$ cat src/rtl/remap_stream_stage.sv
// Streaming wrapper for the remap datapath: registered input stage feeding an external
// combinational core, whose result lands one cycle later in a show-ahead, credit-guarded FIFO.
module remap_stream_stage #(
    parameter int NUM_LENGTH = 32,
    parameter int DEPTH      = 4,
    localparam int PTR_W     = $clog2(DEPTH),
    localparam int CNT_W     = $clog2(DEPTH + 1)
) (
    input  logic                  clk_i,
    input  logic                  rst_i,
    input  logic                  in_valid_i,
    output logic                  in_ready_o,
    input  logic [NUM_LENGTH-1:0] num_i,
    output logic [NUM_LENGTH-1:0] core_num_o,
    input  logic [NUM_LENGTH-1:0] core_rslt_i,
    output logic                  out_valid_o,
    input  logic                  out_ready_i,
    output logic [NUM_LENGTH-1:0] rslt_o,
    output logic [CNT_W-1:0]      count_o
);

    logic                  r_s1_valid;
    logic [NUM_LENGTH-1:0] r_core_num;
    logic [PTR_W-1:0]      r_wr_ptr;
    logic [PTR_W-1:0]      r_rd_ptr;
    logic [CNT_W-1:0]      r_count;
    logic [NUM_LENGTH-1:0] r_mem [DEPTH];

    logic [CNT_W:0]        w_occupancy;
    logic                  w_ready;
    logic                  w_accept;
    logic                  w_out_valid;
    logic                  w_pop;

    // The in-flight operand already owns a slot, so it counts against the credit.
    assign w_occupancy = {1'b0, r_count} + {{CNT_W{1'b0}}, r_s1_valid};
    assign w_ready     = w_occupancy < (CNT_W + 1)'(DEPTH);
    assign w_accept    = in_valid_i & w_ready;
    assign w_out_valid = (r_count != '0);
    assign w_pop       = w_out_valid & out_ready_i;

    always_ff @(posedge clk_i) begin
        if (rst_i) begin
            r_s1_valid <= 1'b0;
            r_core_num <= '0;
            r_wr_ptr   <= '0;
            r_rd_ptr   <= '0;
            r_count    <= '0;
        end else begin
            r_s1_valid <= w_accept;
            if (w_accept) begin
                r_core_num <= num_i;
            end
            if (r_s1_valid) begin
                r_wr_ptr <= r_wr_ptr + PTR_W'(1);
            end
            if (w_pop) begin
                r_rd_ptr <= r_rd_ptr + PTR_W'(1);
            end
            case ({r_s1_valid, w_pop})
                2'b10:   r_count <= r_count + CNT_W'(1);
                2'b01:   r_count <= r_count - CNT_W'(1);
                default: r_count <= r_count;
            endcase
        end
    end

    // Storage carries no reset; an empty FIFO never exposes it.
    always_ff @(posedge clk_i) begin
        if (!rst_i && r_s1_valid) begin
            r_mem[r_wr_ptr] <= core_rslt_i;
        end
    end

    a_no_capture_when_full: assert property (
        @(posedge clk_i) disable iff (rst_i)
        r_s1_valid |-> (r_count != CNT_W'(DEPTH))
    );

    assign in_ready_o  = w_ready;
    assign core_num_o  = r_core_num;
    assign out_valid_o = w_out_valid;
    assign rslt_o      = w_out_valid ? r_mem[r_rd_ptr] : '0;
    assign count_o     = r_count;

endmodule

$ cat config.mk
export PLATFORM = asap7
export DESIGN_NAME = remap_stream_stage
export DESIGN_NICKNAME = d
export VERILOG_FILES = /design/src/rtl/remap_stream_stage.sv
export SDC_FILE = /design/constraint.sdc
export NUM_CORES = 1
export LEC_CHECK = 0
export BUFFER_PORTS_ARGS = -buffer_cell BUFx4_ASAP7_75t_R
export CAP_MARGIN = 30
export CORE_ASPECT_RATIO = 1.75
export CORE_MARGIN = 1
export CORE_UTILIZATION = 32
export CORNER = BC
export CTS_CLUSTER_DIAMETER = 8
export DETAILED_ROUTE_END_ITERATION = 8
export HOLD_SLACK_MARGIN = 5.0
export PLACE_DENSITY = 0.6
export SYNTH_ARGS = -nofsm -noshare
export SYNTH_HDL_FRONTEND = slang
export SYNTH_SLANG_ARGS = --single-unit
$ cat constraint.sdc
# times in ps, capacitances in fF
create_clock -name clk_i -period 470 [get_ports clk_i]
set_clock_uncertainty 15 [all_clocks]
set_input_delay 94 -clock clk_i [delete_from_list [all_inputs] [get_ports clk_i]]
set_output_delay 94 -clock clk_i [all_outputs]
set_load 2 [all_outputs]
==> impl_metrics.ini, run 1 <==
[clock_network]
cts_root_buf = BUFx8
cts-resized-gates = 0
cts_buffers = 17
ctsHtreeMaxLevel = 4
clk_path_buf_depth = 2
cts_num_sinks = 170
postCtsSetupRepairBufs = 0
cts_hold_buf = 0
cts.clk_slew.worst_paths_ps = 10
cts_tree = done
clk_latency_ps = 60

[setup_path]
crit_path_top_delay_cell = INVx1
cp.required_ps = 361
critical_path.max_stage_delay_ps = 66
criticalPathCategory = reg -> out
worst_setup_path_start_kind = flop
setup.worst_path.end_class = primary output
crit_path_max_fanout = 33
ff2ff_setup_slack_ps = 205
worstPathCellList = BUFx3 > INVx1 > OA211x2 > OA21x2 > BUFx4
worstPathArrival_ps = 305

[sta]
period_needed_ps = 414
rsz0062_at_grt = false
setup-tns-final_ps = 0
max_freq_mhz = 2420
setup_viol = 0
min_period_over_period_pct = 88.1
slew_headroom_pct = 39.2
slew_violations = 0
tightest_slew_ps = 194
layout_setup_ws_ps = 56.0
finalHoldViolCount = 0

[yosys]
synth_cell_type_count = 23
avgSynthCellArea_um2 = 0.127
syn_inst = 862
netlist.top_cell.by_area = DFFHQNx1
yosys-top-cells-area = DFFHQNx1 (45%), AO21x1 (13%), NOR2x1 (10%)
yosysTopAreaCellShare_pct = 45.3
synth-main-ff-cell = DFFHQNx1
yosysSeqAreaShare_pct = 45.3
yosysMostFrequentCell = DFFHQNx1
synth_seq_cells = 170
async_reset_ff_share_pct = 0
netlist_area_um2 = 109
ys_warn_count = 1
yosys-top-cells-count = DFFHQNx1 (170), AO21x1 (160), NOR2x1 (130), INVx1 (104), OA211x2 (96)
synth_fp_nets = 930

[floorplan]
design.core.area_um2 = 339
io_pins = 137
rows = 90
dieArea_um2 = 422
start_util_pct = 32.3
dieHeight_um = 26.5
die_w_um = 16.0

[finish]
insertedDiodeCount = 0
design_area_um2 = 132
area_growth_pct = 20.6
final_nets = 1026
drive_gt1_share_pct = 33.4
final_core_util_pct = 38.9

[global_routing]
top_usage_layer = M2
grt_pass1_vias = 6847
use_m4_pct = 3.21
grt-ovfl-total = 0
use_m2_pct = 13.2
grt_max_degree = 65
grt_pass1_wl_um = 3520
track_usage_pct = 6.51
globalRoutem3Util_pct = 12.9

[placement]
dp_hpwl_um = 1500
gp_congestion = 0.545
postPlaceCellArea_um2 = 124
io_buffers = 136
place_ws_ps = 117

[drt]
totalWireLength_um = 2250
drtIter0Drc = 152
vias = 7215
drc_errors = 0
firstDrtPassIters = 4
ant_nets = 0
avgRoutedWirePerCell_um = 1.96
viasPerCell = 6.27

[worst_hold_path]
hp-class = in -> reg

[pwr]
power_density_mw_per_mm2 = 14600
leakage_nw = 82.6
irDropWorstVdd_v = 0.00406

[job]
drv_cap = 0

[outcome]
status = finished clean
-- final cells by class --
type / count / area [µm²]
clock buffers: 31 / 7.74
clock inverters: 1 / 0.102
fillers: 1653 / 207
inverters: 104 / 4.55
multi-input cells: 519 / 49.5
flip-flops and latches: 170 / 49.6
well taps: 180 / 5.25
repair buffers: 146 / 15.1
-- stage by stage --
step | instances | hold WS (ps) | power (mW)
floorplan | 862 | 33.0 | 1.15
global placement | 1119 | 34.6 | 1.25
detailed placement | 1119 | 34.5 | 1.25
CTS | 1151 | 27.7 | 1.94
global route | 1151 | 28.3 | 1.98
finish | 1151 | 31.5 | 1.92
-- layer usage --
| layer | part of all wire (%) | wire length [µm] |
|---|---|---|
| M2 | 39 | 883 |
| M3 | 48 | 1090 |
| M4 | 8.7 | 196 |
| M5 | 3.9 | 87 |
| M6 | 0 | 0 |
| M7 | 0 | 0 |
-- layout by cell type, fill, tap and decap left out --
cell type	count
BUFx6f	6
OR3x1	4
BUFx16f	16
OA211x2	96
BUFx3	4
AND2x2	5
NAND2x2	1
AND3x1	5
INVx5	1
NOR2x1	130
INVx1	104
OA21x2	33
OR4x1	1
AND4x1	2
BUFx8	1
DFFHQNx1	169
BUFx12	6
OAI21x1	4
BUFx4f	2
DFFHQNx3	1
AND3x2	4
NAND2x1	66
AND2x4	1
BUFx24	1
AOI21x1	1
BUFx4	136
NAND3x1	1
BUFx2	5
XOR2x2	2
AO21x1	160
XNOR2x2	3
-- worst paths after layout --
check                   startpoint                 endpoint  cells after the start
max                           flop               rslt_o[26]                      5
min                          rst_i  count_o[1]$_SDFFE_PP0P_                      2
max reg2reg  r_s1_valid$_SDFF_PP0_   r_mem[0][30]$_DFFE_PP_                      5
min reg2reg  r_mem[2][7]$_DFFE_PP_    r_mem[2][7]$_DFFE_PP_                      2
-- registers in the layout, indices dropped and copies added, names as in the netlist, named ones only --
signal and count:
r_s1_valid 1, r_wr_ptr 2, r_rd_ptr 2, count_o 3, r_mem 128, core_num_o 32
-- critical path, delay by kind of cell (launching register included) --
kind,cells,cell delay (ps)
buffers and inverters,3,118
AO/OA/AOI/OAI,2,78
flip-flops,1,35
-- power breakdown --
group | total (mW) | switching, mW | internal [mW]
clock network | 0.692 | 0.229 | 0.463
logic | 0.433 | 0.163 | 0.270
registers | 0.800 | 0.0823 | 0.718
-- logic make-up after synthesis --
group | Yosys count | share of synthesized area [%]
AO/OA/AOI/OAI | 294 | 26.7
AND/OR/NAND/NOR | 220 | 17.8
buffers and inverters | 173 | 9.45
flip-flops | 170 | 45.3
XOR/XNOR | 5 | 0.733
Power figures use the tool's default switching activity.
==> run 2, diff against run 1 <==
Settings changed: BUFFER_PORTS_ARGS -buffer_cell BUFx4_ASAP7_75t_R to -buffer_cell BUFx2_ASAP7_75t_R.
==> run 2 against run 1 <==
Effect of this change:
- first-iteration DRC count shrank 17%
- wire length shrank 1.1%
- flip-flop and latch count is the same
- total power shrank 1.2%
- clock power grew 0.6%
- non-clock buffer count grew 1
- largest cell class unchanged
==> impl_metrics.ini, run 2 (same netlist as run 1, synthesis figures left out) <==
[outcome]
status = finished clean

[drt]
totalWireLength_um = 2230
vias = 7146
drtIter0Drc = 126
viasPerCell = 6.20
firstDrtPassIters = 4
avgRoutedWirePerCell_um = 1.93
ant_nets = 0
drc_errors = 0

[global_routing]
top_usage_layer = M2
use_m2_pct = 13.2
grt_max_degree = 45
grt_pass1_vias = 6795
globalRoutem3Util_pct = 12.7
grt-ovfl-total = 0
use_m4_pct = 2.72
grt_pass1_wl_um = 3460
track_usage_pct = 6.45

[sta]
setup-tns-final_ps = 0
min_period_over_period_pct = 87.4
finalHoldViolCount = 0
period_needed_ps = 411
rsz0062_at_grt = false
slew_violations = 0
max_freq_mhz = 2430
tightest_slew_ps = 182
setup_viol = 0
slew_headroom_pct = 43.2

[pwr]
p_total_mw = 1.90
irDropWorstVdd_v = 0.00452
power_density_mw_per_mm2 = 14800
leakage_nw = 78.0

[finish]
drive_gt1_share_pct = 33.4
final_nets = 1027
insertedDiodeCount = 0
largest_reg_flops = 128
final_cell_mix = DFFHQNx1 (169), AO21x1 (160), BUFx2 (137)
design_area_um2 = 128
nFillCells = 1673
area_growth_pct = 17.3
final_core_util_pct = 37.9
final_common_cell = DFFHQNx1
largest-register = r_mem

[placement]
postPlaceCellArea_um2 = 120
gp_congestion = 0.544
dp_hpwl_um = 1520
io_buffers = 136

[job]
drv_cap = 0

[floorplan]
dieHeight_um = 26.5
dieArea_um2 = 422
start_util_pct = 32.3
design.core.area_um2 = 339
rows = 90
die_w_um = 16.0
io_pins = 137

[clock_network]
cts_num_sinks = 170
clk_latency_ps = 59
cts_hold_buf = 0
postCtsSetupRepairBufs = 0
cts_tree = done
cts_root_buf = BUFx8
cts.clk_slew.worst_paths_ps = 11
cts-resized-gates = 0
cts_buffers = 17
clk_path_buf_depth = 2
ctsHtreeMaxLevel = 4

[setup_path]
cp.required_ps = 361
ff2ff_setup_slack_ps = 195
worst_setup_path_start_kind = flop
r2r_cells = 5
worstPathArrival_ps = 302
setup.worst_path.end_class = primary output
reg2reg_to = r_mem[3][18]$_DFFE_PP_
r2r-start = r_s1_valid$_SDFF_PP0_
crit_path_max_fanout = 33
criticalPathCategory = reg -> out

[worst_hold_path]
whs_path_depth = 2
hp-class = in -> reg
min_to = count_o[1]$_SDFFE_PP0P_
hold_path_startpoint = rst_i
run 2: where the power goes:
part,internal [mW],leakage (nW),total [mW],switching (mW)
sequential,0.717,24.9,0.799,0.0825
combinational,0.245,45.3,0.407,0.162
clock,0.444,7.73,0.696,0.252
run 2: worst max path at each step:
stage | start | end | slack [ps] | cells after the start
2_1_floorplan | flop | rslt_o[10] | 222 | 5
6_report | flop | rslt_o[25] | 59 | 5
5_1_grt | flop | rslt_o[25] | 43 | 5
3_5_place_dp | flop | rslt_o[25] | 120 | 5
3_3_place_gp | flop | rslt_o[26] | 125 | 5
4_1_cts | flop | rslt_o[24] | 55 | 5
run 2: final cells by class:
class	count	area [µm²]	share of cell area [%]
Sequential cell	170	49.6	38.7
Multi-Input combinational cell	519	49.5	38.6
Timing Repair Buffer	147	11.1	8.62
Clock buffer	24	7.07	5.51
Tap cell	180	5.25	4.09
Inverter	104	4.55	3.55
Clock inverter	8	1.22	0.955
run 2: critical path, cell delays in order (launching register included):
cell	delay (ps)
DFFHQNx1	36
BUFx3	31
INVx1	67
OA211x2	61
OA21x2	17
BUFx2	15
run 2: per-layer routing:
metal / wire [µm] / part of all wire (%)
M2: 871 / 39
M4: 185 / 8.3
M6: 0 / 0
M7: 0 / 0
M5: 110 / 4.9
M3: 1060 / 48
run 2: metrics by stage:
stage	instances	setup slack, ps	hold WS (ps)
after CTS	1152	55.3	24.7
after global routing	1152	43.3	25.3
after global placement	1120	125	34.4
final	1152	59.2	28.4
after detailed placement	1120	120	34.4
after floorplan	862	222	33.0
==> run 3, diff against run 2 <==
Settings changed: HOLD_SLACK_MARGIN 5.0 to unset, PLACE_DENSITY 0.6 to unset, PLACE_DENSITY_LB_ADDON set to 0.2, RECOVER_POWER set to 50.
==> run 3 against run 2 <==
Effect of this change:
- wire length is 3.3% higher
- utilization shrank 0.35 points
- sequential share of layout area is 0.36 points higher
- first-iteration DRC count is 21% higher
- hold slack worse by 0.17 ps
- register-to-register slack worse by 58 ps
- sequential power is essentially flat
- critical path depth unchanged
- flip-flop and latch count did not move
- fmax is 0.55% lower
- final cell count fell by 0.17%
- critical endpoint is now rslt_o[28]
==> impl_metrics.ini, run 3 (same netlist as run 1, synthesis figures left out) <==
[outcome]
status = finished clean

[placement]
io_buffers = 136
place_ws_ps = 112
gp_congestion = 0.539
postPlaceCellArea_um2 = 120
dp_hpwl_um = 1570

[sta]
slew_violations = 0
period_needed_ps = 413
min_period_over_period_pct = 87.9
slew_headroom_pct = 21.7
setup-tns-final_ps = 0
finalHoldViolCount = 0
max_freq_mhz = 2420
layout_setup_ws_ps = 56.9
tightest_slew_ps = 250
setup_viol = 0
rsz0062_at_grt = false

[floorplan]
design.core.area_um2 = 339
dieHeight_um = 26.5
io_pins = 137
die_w_um = 16.0
start_util_pct = 32.3
dieArea_um2 = 422
rows = 90

[setup_path]
cp.required_ps = 361
criticalPathCategory = reg -> out
worstPathArrival_ps = 304
setup.worst_path.end_class = primary output
crit_path_max_fanout = 33
ff2ff_setup_slack_ps = 137
worst_setup_path_start_kind = flop

[job]
drv_cap = 0

[drt]
viasPerCell = 6.26
ant_nets = 0
drc_errors = 0
drtIter0Drc = 152
firstDrtPassIters = 4
totalWireLength_um = 2300
avgRoutedWirePerCell_um = 2.00
vias = 7202

[finish]
design_area_um2 = 127
final_nets = 1025
largest_reg_flops = 128
drive_gt1_share_pct = 32.8
final_core_util_pct = 37.5
final_common_cell = DFFHQNx1
largest-register = r_mem
insertedDiodeCount = 0
final_cell_mix = DFFHQNx1 (169), AO21x1 (160), BUFx2 (143)
area_growth_pct = 16.2

[clock_network]
cts_hold_buf = 0
cts_root_buf = BUFx8
cts_tree = done
clk_path_buf_depth = 2
postCtsSetupRepairBufs = 0
cts.clk_slew.worst_paths_ps = 10
ctsHtreeMaxLevel = 4
cts_buffers = 17
cts_num_sinks = 170
cts-resized-gates = 0
clk_latency_ps = 59

[global_routing]
grt_pass1_wl_um = 3580
grt-ovfl-total = 0
grt_max_degree = 43
grt_pass1_vias = 6989
track_usage_pct = 6.67

[worst_hold_path]
hp-class = in -> reg

[pwr]
leakage_nw = 77.1
irDropWorstVdd_v = 0.00334
power_density_mw_per_mm2 = 14600
## run 3: changes by cell type in the layout (fill, tap and decap cells not counted), sizes merged
cell / change
CKINVDC: -2
INV: -3
BUF: +3
## run 3: layer usage
layer / global-route usage (%) / wire length [µm]
M2: 13.4 / 913
M3: 13.6 / 1130
M4: 3.08 / 179
M5: 2.45 / 77
M6: 0 / 0
M7: 0 / 0
## run 3: final timing paths
path	startpoint	end	cells after the start
max	flop	rslt_o[28]	5
min	rst_i	count_o[1]$_SDFFE_PP0P_	2
max reg2reg	r_s1_valid$_SDFF_PP0_	r_mem[1][19]$_DFFE_PP_	5
min reg2reg	r_mem[2][22]$_DFFE_PP_	r_mem[2][22]$_DFFE_PP_	2
## run 3: cell type report
cell class / instances / area, µm²
sequential: 170 / 49.6
clock buffer: 29 / 7.09
fill: 1679 / 212
timing repair buffer: 145 / 11.0
multi-input combinational: 519 / 49.3
clock inverter: 3 / 0.262
tap: 180 / 5.25
inverter: 104 / 4.55
## run 3: through the flow
| step | instances | hold WS (ps) | total power, mW |
|---|---|---|---|
| after global routing | 1150 | 26.4 | 1.91 |
| after floorplan | 862 | 33.0 | 1.15 |
| after CTS | 1150 | 24.5 | 1.88 |
| after global placement | 1118 | 34.6 | 1.23 |
| after detailed placement | 1118 | 34.5 | 1.22 |
| final | 1150 | 28.3 | 1.86 |
## run 3: power breakdown
group,internal [mW],switching [mW]
combinational,0.245,0.163
clock,0.421,0.231
sequential,0.718,0.0811
## run 3: critical path, stage by stage, from the launching register on
cell and delay (ps):
DFFHQNx1 35, BUFx3 32, INVx1 67, OA211x2 62, OA21x2 17, BUFx2 15
